$ cat src/rtl/Constants.sv
// Datapath widths shared across the pipeline.
package Constants;
  localparam int WIDTH = 32;
  localparam int BYTE  = 8;
endpackage

$ cat src/rtl/Decode.sv
// Load/store size-mode encodings produced by the decode stage; 2'b11 is unused.
package Decode;
  localparam logic [1:0] LoadStoreDataSizeMode_BYTE      = 2'b00;
  localparam logic [1:0] LoadStoreDataSizeMode_HALF_WORD = 2'b01;
  localparam logic [1:0] LoadStoreDataSizeMode_WORD      = 2'b10;
endpackage

$ cat src/rtl/data_bus_pkg.sv
// Shared types and helpers for the byte-serial data bus initiator.
package data_bus_pkg;

  localparam int W = Constants::WIDTH;

  typedef enum logic [1:0] {
    State_IDLE = 2'd0,
    State_XFER = 2'd1,
    State_DONE = 2'd2
  } state_e;

  function automatic logic mode_valid(input logic [1:0] mode);
    return (mode == Decode::LoadStoreDataSizeMode_BYTE) ||
           (mode == Decode::LoadStoreDataSizeMode_HALF_WORD) ||
           (mode == Decode::LoadStoreDataSizeMode_WORD);
  endfunction

  // Big-endian lanes: narrow accesses occupy the high offsets of the word.
  function automatic logic [1:0] first_offset(input logic [1:0] mode);
    logic [1:0] off;
    case (mode)
      Decode::LoadStoreDataSizeMode_BYTE:      off = 2'd3;
      Decode::LoadStoreDataSizeMode_HALF_WORD: off = 2'd2;
      default:                                 off = 2'd0;
    endcase
    return off;
  endfunction

  function automatic logic [1:0] last_offset(input logic [1:0] mode);
    return mode_valid(mode) ? 2'd3 : 2'd0;
  endfunction

  function automatic logic [W-1:0] extend_load(input logic [W-1:0] data,
                                               input logic [1:0]   mode,
                                               input logic         sext);
    logic [W-1:0] r;
    r = '0;
    case (mode)
      Decode::LoadStoreDataSizeMode_BYTE:
        r = {{(W-8){sext & data[7]}}, data[7:0]};
      Decode::LoadStoreDataSizeMode_HALF_WORD:
        r = {{(W-16){sext & data[15]}}, data[15:0]};
      Decode::LoadStoreDataSizeMode_WORD:
        r = data;
      default:
        r = '0;
    endcase
    return r;
  endfunction

endpackage

$ cat src/rtl/data_bus_byte_sequencer.sv
// Walks the byte offsets of one request over the req/ack bus with an ack timeout.
//   state      | meaning
//   State_IDLE | waiting for load/store
//   State_XFER | bus_req high for the current offset, waiting for ack
//   State_DONE | one-cycle completion pulse, error if timed out
module data_bus_byte_sequencer
  import data_bus_pkg::*;
#(
  parameter int TIMEOUT_CYCLES = 255,
  parameter int COUNTER_WIDTH  = 8
) (
  input  logic       clk,
  input  logic       rst,
  input  logic       start_i,
  input  logic       mode_ok_i,
  input  logic [1:0] first_off_i,
  input  logic [1:0] last_off_i,
  input  logic       bus_ack_i,
  output logic       idle_o,
  output logic       req_o,
  output logic       capture_o,
  output logic       last_o,
  output logic [1:0] offset_o,
  output logic       done_o,
  output logic       error_o
);

  localparam bit TMO_EN = (TIMEOUT_CYCLES != 0);
  localparam logic [COUNTER_WIDTH-1:0] TMO_LAST = COUNTER_WIDTH'(TIMEOUT_CYCLES - 1);

  state_e                   state_q;
  logic [1:0]               offset_q;
  logic [COUNTER_WIDTH-1:0] tmo_q;
  logic                     done_q;
  logic                     error_q;
  logic                     tmo_hit;

  assign idle_o    = (state_q == State_IDLE);
  assign req_o     = (state_q == State_XFER);
  assign capture_o = req_o & bus_ack_i;
  assign last_o    = (offset_q == last_off_i);
  assign offset_o  = offset_q;
  assign done_o    = done_q;
  assign error_o   = error_q;

  // An ack arriving on the final allowed cycle still wins over the timeout.
  assign tmo_hit = TMO_EN && req_o && !bus_ack_i && (tmo_q == TMO_LAST);

  always_ff @(posedge clk or negedge rst) begin
    if (!rst) begin
      state_q  <= State_IDLE;
      offset_q <= 2'd0;
      tmo_q    <= '0;
      done_q   <= 1'b0;
      error_q  <= 1'b0;
    end else begin
      case (state_q)
        State_IDLE: begin
          if (start_i) begin
            tmo_q <= '0;
            if (mode_ok_i) begin
              offset_q <= first_off_i;
              state_q  <= State_XFER;
            end else begin
              done_q  <= 1'b1;
              state_q <= State_DONE;
            end
          end
        end
        State_XFER: begin
          if (bus_ack_i) begin
            tmo_q <= '0;
            if (offset_q == last_off_i) begin
              done_q  <= 1'b1;
              state_q <= State_DONE;
            end else begin
              offset_q <= offset_q + 2'd1;
            end
          end else if (tmo_hit) begin
            tmo_q   <= '0;
            done_q  <= 1'b1;
            error_q <= 1'b1;
            state_q <= State_DONE;
          end else if (TMO_EN) begin
            tmo_q <= tmo_q + COUNTER_WIDTH'(1);
          end
        end
        State_DONE: begin
          done_q   <= 1'b0;
          error_q  <= 1'b0;
          offset_q <= 2'd0;
          state_q  <= State_IDLE;
        end
        default: begin
          done_q   <= 1'b0;
          error_q  <= 1'b0;
          offset_q <= 2'd0;
          tmo_q    <= '0;
          state_q  <= State_IDLE;
        end
      endcase
    end
  end

endmodule

$ cat src/rtl/data_bus_initiator.sv
// Turns one memory-stage load/store into big-endian byte transfers on a req/ack bus,
// stalling the pipeline until the assembled, extended result is ready.
module data_bus_initiator
  import data_bus_pkg::*;
#(
  parameter int TIMEOUT_CYCLES = 255,
  parameter int COUNTER_WIDTH  = 8
) (
  input  logic                       clk,
  input  logic                       rst,
  input  logic                       load,
  input  logic                       store,
  input  logic [1:0]                 load_store_data_size_mode,
  input  logic                       load_sign_extend,
  input  logic [Constants::WIDTH-1:0] address,
  input  logic [Constants::WIDTH-1:0] write_data,
  output logic                       busy,
  output logic                       done,
  output logic                       error,
  output logic [Constants::WIDTH-1:0] read_data,
  output logic                       bus_req,
  output logic                       bus_we,
  output logic [Constants::WIDTH-1:0] bus_addr,
  output logic [Constants::BYTE-1:0]  bus_wdata,
  input  logic [Constants::BYTE-1:0]  bus_rdata,
  input  logic                       bus_ack
);

  localparam int B = Constants::BYTE;

  logic       start;
  logic       accept;
  logic       seq_idle;
  logic       seq_req;
  logic       capture;
  logic       last;
  logic       seq_done;
  logic       seq_error;
  logic [1:0] offset;
  logic [1:0] lane_idx;
  logic       mode_ok;
  logic [1:0] first_off;
  logic [1:0] last_off;

  logic [W-1:0]        addr_q;
  logic [3:0][B-1:0]   wlanes_q;
  logic [3:0][B-1:0]   rlanes_q;
  logic [3:0][B-1:0]   rlanes_d;
  logic [1:0]          mode_q;
  logic                sext_q;
  logic                we_q;
  logic [W-1:0]        read_data_q;
  logic [W-1:0]        read_data_d;

  assign start     = load | store;
  assign accept    = seq_idle & start;
  assign mode_ok   = mode_valid(load_store_data_size_mode);
  assign first_off = first_offset(load_store_data_size_mode);
  assign last_off  = last_offset(mode_q);
  // Offset 0 is the most significant byte, i.e. lane 3 of the packed word.
  assign lane_idx  = ~offset;

  data_bus_byte_sequencer #(
    .TIMEOUT_CYCLES (TIMEOUT_CYCLES),
    .COUNTER_WIDTH  (COUNTER_WIDTH)
  ) u_seq (
    .clk         (clk),
    .rst         (rst),
    .start_i     (start),
    .mode_ok_i   (mode_ok),
    .first_off_i (first_off),
    .last_off_i  (last_off),
    .bus_ack_i   (bus_ack),
    .idle_o      (seq_idle),
    .req_o       (seq_req),
    .capture_o   (capture),
    .last_o      (last),
    .offset_o    (offset),
    .done_o      (seq_done),
    .error_o     (seq_error)
  );

  always_comb begin
    rlanes_d = rlanes_q;
    if (capture && !we_q) begin
      rlanes_d[lane_idx] = bus_rdata;
    end
  end

  // Result is formed on the final ack so it lines up with the done pulse.
  assign read_data_d = (capture && last && !we_q) ? extend_load(rlanes_d, mode_q, sext_q) : '0;

  always_ff @(posedge clk or negedge rst) begin
    if (!rst) begin
      addr_q      <= '0;
      wlanes_q    <= '0;
      rlanes_q    <= '0;
      mode_q      <= 2'd0;
      sext_q      <= 1'b0;
      we_q        <= 1'b0;
      read_data_q <= '0;
    end else begin
      read_data_q <= read_data_d;
      rlanes_q    <= rlanes_d;
      if (accept) begin
        addr_q   <= address;
        wlanes_q <= write_data;
        mode_q   <= load_store_data_size_mode;
        sext_q   <= load_sign_extend;
        we_q     <= store;
        rlanes_q <= '0;
      end
    end
  end

  assign busy      = seq_idle ? start : seq_req;
  assign done      = seq_done;
  assign error     = seq_error;
  assign read_data = read_data_q;
  assign bus_req   = seq_req;
  assign bus_we    = seq_req & we_q;
  assign bus_addr  = seq_req ? (addr_q + W'(offset)) : '0;
  assign bus_wdata = (seq_req && we_q) ? wlanes_q[lane_idx] : '0;

endmodule

$ cat config.mk
export PLATFORM = asap7
export DESIGN_NAME = data_bus_initiator
export DESIGN_NICKNAME = d
export VERILOG_FILES = /design/src/rtl/Constants.sv /design/src/rtl/Decode.sv /design/src/rtl/data_bus_pkg.sv /design/src/rtl/data_bus_byte_sequencer.sv /design/src/rtl/data_bus_initiator.sv
export SDC_FILE = /design/constraint.sdc
export NUM_CORES = 1
export LEC_CHECK = 0
export BUFFER_PORTS_ARGS = -buffer_cell BUFx2_ASAP7_75t_R
export CORE_ASPECT_RATIO = 0.9
export CORE_MARGIN = 1
export CORE_UTILIZATION = 60
export CORNER = TC
export CTS_CLUSTER_DIAMETER = 10
export DETAILED_ROUTE_END_ITERATION = 8
export PLACE_DENSITY = 0.86
export SLEW_MARGIN = 20
export SYNTH_ARGS = -nofsm -noshare
export SYNTH_HDL_FRONTEND = slang
export SYNTH_SLANG_ARGS = --single-unit
$ cat constraint.sdc
# times in ps, capacitances in fF
create_clock -name clk -period 1405 [get_ports clk]
set_input_delay 281 -clock clk [delete_from_list [all_inputs] [get_ports clk]]
set_output_delay 281 -clock clk [all_outputs]
set_load 2 [all_outputs]
==> reports/metrics.cfg, run 1 <==
[drt]
ant_nets=0
routedWlPerCell_microns=1.92
drt-total-wl_microns=2080
drt_iter0_markers=214
vias=7590
wl_m4_microns=285
drt_pass1_iterations=4
vias_per_cell=6.99
wl_m2_microns=689
drc_errors=0
dr_wl_m3_microns=1020

[timing]
rsz0062_at_grt=false
fin_hold_ws_ps=67.4
tightest_slew_ps=292
fmax_mhz=1120
drv_slew=0
fin_tns_setup_ps=0
maxSlewHeadroom_pct=8.65
finalHoldViolCount=0
fin_crit_sh_pct=63.5
period_needed_ps=892
setup_viol=0
finClkSkew_ps=5.91

[placement]
place_congestion=0.583
dp_hpwl_microns=1500
place_inst=1054
port_buffers=156

[floorplanning]
initial_utilization_pct=60.9
die-area_sq_um=232
die_h_microns=14.5
core_region_area_sq_um=172
io_pins=157
die_w_microns=15.9
num_rows=46

[clock_tree]
cts_tree=done
path_clk_slew_ps=15
post-cts-setup-buffers=0
cts_buffers=17
ctsResizeCount=0
cts_hold_buf=0
root_buffer=BUFx4
clk_path_buf_depth=2
clock_latency_ps=84
h-tree-depth=4
cts_sinks=139

[grt]
grt_max_degree=92
grt.total_usage_pct=11.2
grt_pass1_vias=6982
grt_overflow=0
grt_pass1_wl_microns=3350

[critical_path]
crit_required_ps=1124
setup.worst_path.end_class=output pin
crit_fanout=16
reg2reg_to=wlanes_q[8]$_DFFE_PN0P_
worstSetupPathType=register to output pin
r2r-start=u_seq.state_q[1]$_DFFE_PN0P_
r2r_cells=5
cp-start-kind=register
arrival_ps=611
r2r_slack_ps=947

[power_and_ir_drop]
power_uw=538
p_leak_nw=87.5
pwr_density_cell_mw_per_mm2=4250
ir_drop_v=0.00151

[worst_hold_path]
hp-class=register to register
whs_path_depth=1
min_from=rlanes_q[7]$_DFF_PN0_
min_to=rlanes_q[7]$_DFF_PN0_

[final_layout]
fin_cells=1086
diodes=0
final_core_util_pct=73.4
nets=1062
layout-drive-gt1-share_pct=35.2
area_growth_pct=20.6

[synth]
seq_area_frac_synth_pct=50.2
syn_area_per_cell_sq_um=0.147
ys_ff_latch=139
ys_async_sr_fraction_pct=100
synthFlopType=DFFASRHQNx1
synth_area_sq_um=105
synthDistinctLibCells=30
ys_warn_count=1
syn_inst=716

[outcome]
outcome=finished, final reports clean

[flow_run]
maxCapViolCount=0

[kinds of logic after synthesis]
kind of cell	synth area share (%)
adder cells (fa/ha/maj)	0.320
AO/OA/AOI/OAI	20.1
other	0.0417
AND/OR/NAND/NOR	20.7
XOR/XNOR	1.99
buffers and inverters	6.68
flip-flops	50.2
[cell type report]
| class | instances | area [sq um] |
|---|---|---|
| Sequential cell | 139 | 52.7 |
| Fill cell | 892 | 45.8 |
| Clock buffer | 25 | 4.46 |
| Inverter | 69 | 3.02 |
| Multi-Input combinational cell | 455 | 45.2 |
| Timing Repair Buffer | 160 | 11.8 |
| Tie cell | 139 | 6.08 |
| Clock inverter | 7 | 0.685 |
| Tap cell | 92 | 2.68 |
[critical path, cell delays in order (launching register included)]
cell and delay (ps):
DFFASRHQNx1 105, INVx1 69, FAx1 52, OR5x1 79
OR4x1 70, OR4x1 69, OR2x2 37, AND3x1 18
BUFx2 23
[per-layer routing]
metal / global-route usage, % / share of wire, % / up-vias
M3: 21.8 / 49 / 600
M1: - / - / 2842
M4: 5.11 / 14 / 110
M6: 0 / 0 / 0
M7: 0 / 0 / -
M2: 25.2 / 33 / 4038
M5: 3.23 / 4.5 / 0
[power by group]
group / total, mW / switching [mW] / internal [mW]
Sequential: 0.196 / 0.0419 / 0.154
Combinational: 0.228 / 0.117 / 0.111
Clock: 0.114 / 0.0475 / 0.0663
[synthesized netlist by cell type, drive strengths merged, types with 14 or more instances]
| cell type | instances | area [sq um] |
|---|---|---|
| OR4 | 16 | 1.63 |
| BUF | 52 | 3.99 |
| NAND2 | 61 | 5.34 |
| AO21 | 69 | 6.04 |
| DFFASRHQN | 139 | 52.7 |
| OA21 | 37 | 3.78 |
| AND2 | 24 | 2.10 |
| AND3 | 48 | 4.20 |
| NOR2 | 53 | 4.64 |
| OA211 | 70 | 8.16 |
| INV | 69 | 3.02 |
| OR3 | 14 | 1.22 |
[placed cells by master (no fill, tap or decap), types with 14 or more instances in the layout]
cell type,n
AND2x2,24
AND3x1,48
AO21x1,69
BUFx10,16
BUFx2,158
DFFASRHQNx1,139
INVx1,69
NAND2x1,61
NOR2x1,53
OA211x2,70
OA21x2,37
OR3x1,14
OR4x1,16
TIEHIx1,139
[state kept, by name (all words and copies together) (netlist names)]
register        flops
addr_q             32
read_data          32
wlanes_q           32
rlanes_q           25
u_seq.tmo_q         8
mode_q              2
u_seq.offset_o      2
u_seq.state_q       2
sext_q              1
u_seq.done_o        1
u_seq.error_o       1
we_q                1
[worst max path at each step]
stage	startpoint	endpoint	slack, ps	depth (start not counted)
2_1_floorplan	u_seq.offset_o[0]$_DFFE_PN0P_	bus_addr[25]	682	11
3_3_place_gp	u_seq.offset_o[1]$_DFFE_PN0P_	bus_addr[25]	614	8
3_5_place_dp	u_seq.offset_o[1]$_DFFE_PN0P_	bus_addr[25]	607	8
4_1_cts	u_seq.offset_o[1]$_DFFE_PN0P_	bus_addr[25]	519	8
5_1_grt	u_seq.offset_o[1]$_DFFE_PN0P_	bus_addr[28]	496	8
6_report	u_seq.offset_o[1]$_DFFE_PN0P_	bus_addr[28]	513	8
[metrics by stage]
stage	worst slack (ps)	cell area (sq um)
after global placement	614	121
after floorplan	682	111
after CTS	519	127
after detailed placement	607	121
final	513	127
after global routing	496	127
(Power assumes the default switching activity.)
==> run 2, diff against run 1 <==
- CORE_UTILIZATION: 60 -> 56
- PLACE_DENSITY: 0.86 -> 0.82
- clock period: 1405 -> 857 ps (I/O delays scaled with it)
==> run 2 against run 1 <==
Net effect:
- combinational power is 64% higher
- die area is 6.2% higher
- clock power is 65% higher
- flip-flop and latch count unchanged
- sequential share of layout area is 0.33 points lower
- power increased by 64%
- register-to-register slack got worse by 550 ps
- critical endpoint is now bus_addr[25]
- hold slack lost 0.33 ps
- routed wire length up 0.91%
- setup slack lost 450 ps
- largest cell class unchanged
- largest power group unchanged
- via count increased by 0.92%
- final area rose by 0.79%
==> reports/metrics.cfg, run 2 (synthesis gave the netlist of run 1 again) <==
[outcome]
outcome=finished, final reports clean

[critical_path]
timing.critical_path.buf_inv=2
reg2reg_to=wlanes_q[29]$_DFFE_PN0P_
crit_end=bus_addr[25]
r2r-start=u_seq.state_q[1]$_DFFE_PN0P_
crit_fanout=16
worstPathCellList=INVx1, FAx1, OR5x1, OR4x1, OR5x1, XOR2x2, AND2x2, BUFx2
cp-start-kind=register
r2r_cells=5
critical_path_cell_count=8
cp_slowest_cell=DFFASRHQNx1
crit_start=u_seq.offset_o[1]$_DFFE_PN0P_
cp_common_cell=OR5x1
worstSetupPathType=register to output pin
arrival_ps=619
r2r_slack_ps=397
setup.worst_path.end_class=output pin
crit_family=simple AND/OR/NAND/NOR gates
cp_slowest_stage_delay_ps=106
crit_required_ps=686

[final_layout]
layout_common_cells=BUFx2, DFFASRHQNx1, TIEHIx1
final_common_cell=BUFx2
final_core_util_pct=70.0
area_growth_pct=21.6
layout-drive-gt1-share_pct=35.3
diodes=0
nets=1064
fillers=964

[timing]
maxSlewHeadroom_pct=28.3
period_needed_ps=790
fmax_mhz=1270
drv_slew=0
tightest_slew_ps=229
setup_viol=0
rsz0062_at_grt=false
finClkSkew_ps=5.34
fin_crit_sh_pct=92.2
fin_tns_setup_ps=0
finalHoldViolCount=0

[power_and_ir_drop]
p_leak_nw=88.7
ir_drop_v=0.00261
pwr_density_cell_mw_per_mm2=6920

[clock_tree]
clock_latency_ps=84
post-cts-setup-buffers=0
path_clk_slew_ps=15
cts_sinks=139
h-tree-depth=4
clk_path_buf_depth=2
ctsResizeCount=0
cts_tree=done
root_buffer=BUFx4
cts_buffers=17
cts_hold_buf=0

[grt]
grt_pass1_wl_microns=3340
grt_pass1_vias=6837
grt_max_degree=93
grt.total_usage_pct=10.5
grt_overflow=0

[placement]
port_buffers=156
dp_hpwl_microns=1470
place_congestion=0.566

[floorplanning]
die_w_microns=16.4
core_region_area_sq_um=182
die_h_microns=15.0
io_pins=157
initial_utilization_pct=57.6
die-area_sq_um=246
num_rows=47

[flow_run]
maxCapViolCount=0

[drt]
drt-total-wl_microns=2100
drc_errors=0
vias_per_cell=7.03
drt_pass1_iterations=4
drt_iter0_markers=309
routedWlPerCell_microns=1.93
vias=7660
ant_nets=0

[worst_hold_path]
hp-class=register to register

[run 2: through the flow]
| step | setup WS, ps | hold slack [ps] | cells | instance area (sq um) | total power [mW] |
|---|---|---|---|---|---|
| after floorplan | 243 | 63.5 | 854 | 111 | 0.635 |
| after global placement | 167 | 65.9 | 1056 | 121 | 0.690 |
| after detailed placement | 160 | 66.8 | 1056 | 121 | 0.694 |
| after CTS | 67.0 | 67.4 | 1088 | 127 | 0.880 |
| after global routing | 46.9 | 69.5 | 1090 | 128 | 0.913 |
| final | 66.5 | 67.1 | 1090 | 128 | 0.882 |
[run 2: worst min path at each step]
stage | from | end | slack, ps | cells past startpoint
floorplan | rlanes_q[7]$_DFF_PN0_ | rlanes_q[7]$_DFF_PN0_ | 64 | 1
global placement | rlanes_q[7]$_DFF_PN0_ | rlanes_q[7]$_DFF_PN0_ | 66 | 1
detailed placement | rlanes_q[7]$_DFF_PN0_ | rlanes_q[7]$_DFF_PN0_ | 67 | 1
CTS | rlanes_q[7]$_DFF_PN0_ | rlanes_q[7]$_DFF_PN0_ | 67 | 1
global route | u_seq.error_o$_DFFE_PN0P_ | u_seq.error_o$_DFFE_PN0P_ | 70 | 2
finish | u_seq.error_o$_DFFE_PN0P_ | u_seq.error_o$_DFFE_PN0P_ | 67 | 2
[run 2: routing by layer]
metal  vias up  GRT usage [%]  wire, microns
M1        2846              -              -
M2        4133           24.3            713
M3         573           19.7           1020
M4         106           4.60            279
M5           2           3.40             94
M6           0              0              0
M7           -              0              0
[run 2: layout make-up]
class	instances	area [sq um]	area share, %
flip-flops and latches	139	52.7	41.3
tie cells	139	6.08	4.77
clock inverters	11	1.21	0.949
multi-input cells	455	45.2	35.4
well taps	94	2.74	2.15
inverters	69	3.02	2.37
clock buffers	21	4.13	3.23
repair buffers	162	12.5	9.81
[run 2: tightest hold or removal path, delay by kind of cell, from the launching register on]
family	cells	cell delay, ps
AOI/OAI and AO/OA	1	19
buffers and inverters	1	10
DFF	1	52
[run 2: report_power, final]
part / total (mW) / leakage (nW) / switching (mW) / internal [mW]
Combinational: 0.375 / 59.5 / 0.191 / 0.183
Clock: 0.188 / 7.31 / 0.0822 / 0.105
Sequential: 0.320 / 21.9 / 0.0677 / 0.253
Total: 0.882 / 88.7 / 0.341 / 0.541
==> run 3, diff against run 2 <==
- clock period: 857 -> 730 ps (I/O delays scaled with it)
==> run 3 against run 2 <==
Net effect:
- clock-buffer cell count is 1 higher
- flip-flop and latch count stayed put
- non-clock buffer count stayed put
- final area is 0.11% higher
- register-to-register slack worse by 100 ps
- hold slack worse by 0.62 ps
==> reports/metrics.cfg, run 3 (synthesis gave the netlist of run 1 again) <==
[outcome]
outcome=finished, final reports clean

[power_and_ir_drop]
clkPwrFrac_pct=21.5
p_leak_nw=88.6
internal_power_uw=640
power.switching_uw=398
swShare_pct=38.4
ir_drop_v=0.00267
pwr_density_cell_mw_per_mm2=8130
seqPwrFrac_pct=35.8
combPwrFrac_pct=42.7

[final_layout]
fillers=982
regArea_sq_um=52.7
final_common_cell=BUFx2
area_growth_pct=21.7
diodes=0
multi_input_area_sq_um=45.2
nets=1064
layout-drive-gt1-share_pct=35.3
layout_common_cells=BUFx2, DFFASRHQNx1, TIEHIx1

[timing]
finalHoldViolCount=0
fmax_mhz=1460
fin_crit_sh_pct=94.1
tightest_slew_ps=216
drv_slew=0
rsz0062_at_grt=false
finClkSkew_ps=7.78
setup_viol=0
maxSlewHeadroom_pct=32.6
fin_hold_ws_ps=66.5
period_needed_ps=687
fin_tns_setup_ps=0

[drt]
vias_per_cell=7.01
routedWlPerCell_microns=1.92
drt_pass1_iterations=3
dr_wl_m3_microns=998
vias=7638
wl_m4_microns=274
ant_nets=0
drc_errors=0
wl_m2_microns=724
drt_iter0_markers=251
drt-total-wl_microns=2090

[clock_tree]
clk_path_buf_depth=2
cts_buffers=17
h-tree-depth=4
cts_tree=done
cts_sinks=139
post-cts-setup-buffers=0
root_buffer=BUFx4
cts_hold_buf=0
path_clk_slew_ps=15
clock_latency_ps=87
ctsResizeCount=0

[floorplanning]
die_w_microns=16.4
io_pins=157
num_rows=47
die-area_sq_um=246
initial_utilization_pct=57.6
die_h_microns=15.0
core_region_area_sq_um=182

[placement]
dp_hpwl_microns=1470
port_buffers=156
place_congestion=0.560

[grt]
grt_pass1_wl_microns=3360
grt.total_usage_pct=10.6
grt_max_degree=89
grt_overflow=0
grt_pass1_vias=6802

[worst_hold_path]
hp-class=register to register

[critical_path]
crit_fanout=11
arrival_ps=541
cp-start-kind=register
crit_required_ps=584
setup.worst_path.end_class=output pin
worstSetupPathType=register to output pin

[flow_run]
maxCapViolCount=0

==> run 3: power by group through the flow <==
stage | combinational, mW | clock (mW) | sequential, mW
CTS | 0.442 | 0.224 | 0.371
global route | 0.467 | 0.232 | 0.376
detailed placement | 0.441 | 0 | 0.374
global placement | 0.436 | 0 | 0.374
finish | 0.444 | 0.223 | 0.372
floorplan | 0.385 | 0 | 0.361
==> run 3: through the flow <==
| step | utilization, % | total power, mW | area (sq um) | worst slack [ps] | std cells |
|---|---|---|---|---|---|
| final | 70.1 | 1.04 | 128 | 42.9 | 1090 |
| after CTS | 69.8 | 1.04 | 127 | 42.4 | 1089 |
| after floorplan | - | 0.746 | 111 | 142 | 854 |
| after detailed placement | 66.7 | 0.815 | 122 | 134 | 1057 |
| after global routing | 70.1 | 1.08 | 128 | 22.5 | 1090 |
| after global placement | 66.7 | 0.810 | 122 | 141 | 1057 |
==> run 3: final cells by class <==
cell class / instances / area share (%)
inverters: 69 / 2.36
well taps: 94 / 2.15
flip-flops and latches: 139 / 41.3
repair buffers: 162 / 9.66
clock inverters: 10 / 1.06
clock buffers: 22 / 3.37
tie cells: 139 / 4.76
multi-input cells: 455 / 35.4
==> run 3: critical path, stage by stage (launching register included) <==
cell	delay, ps
DFFASRHQNx1	61
INVx1	46
FAx1	49
OR5x1	79
OR4x1	71
OR5x1	67
XOR2x2	39
AND2x2	19
BUFx2	22
==> run 3: worst paths after layout <==
path	cells after the start	endpoint	slack, ps	from
max reg2reg	6	read_data[28]$_DFF_PN0_	297	u_seq.offset_o[0]$_DFFE_PN0P_
min reg2reg	1	rlanes_q[7]$_DFF_PN0_	66	rlanes_q[7]$_DFF_PN0_
max	8	bus_addr[25]	43	u_seq.offset_o[1]$_DFFE_PN0P_
max in group asynchronous	2	wlanes_q[10]$_DFFE_PN0P_	520	rst
min in group asynchronous	1	wlanes_q[5]$_DFFE_PN0P_	73	rst
min	1	rlanes_q[7]$_DFF_PN0_	66	rlanes_q[7]$_DFF_PN0_
==> run 3: routing by layer <==
metal | vias to the layer above | GRT usage (%) | share of wire (%)
M7 | - | 0 | 0
M3 | 583 | 19.6 | 48
M1 | 2846 | - | -
M5 | 2 | 3.45 | 4.4
M4 | 106 | 4.99 | 13
M6 | 0 | 0 | 0
M2 | 4101 | 24.5 | 35
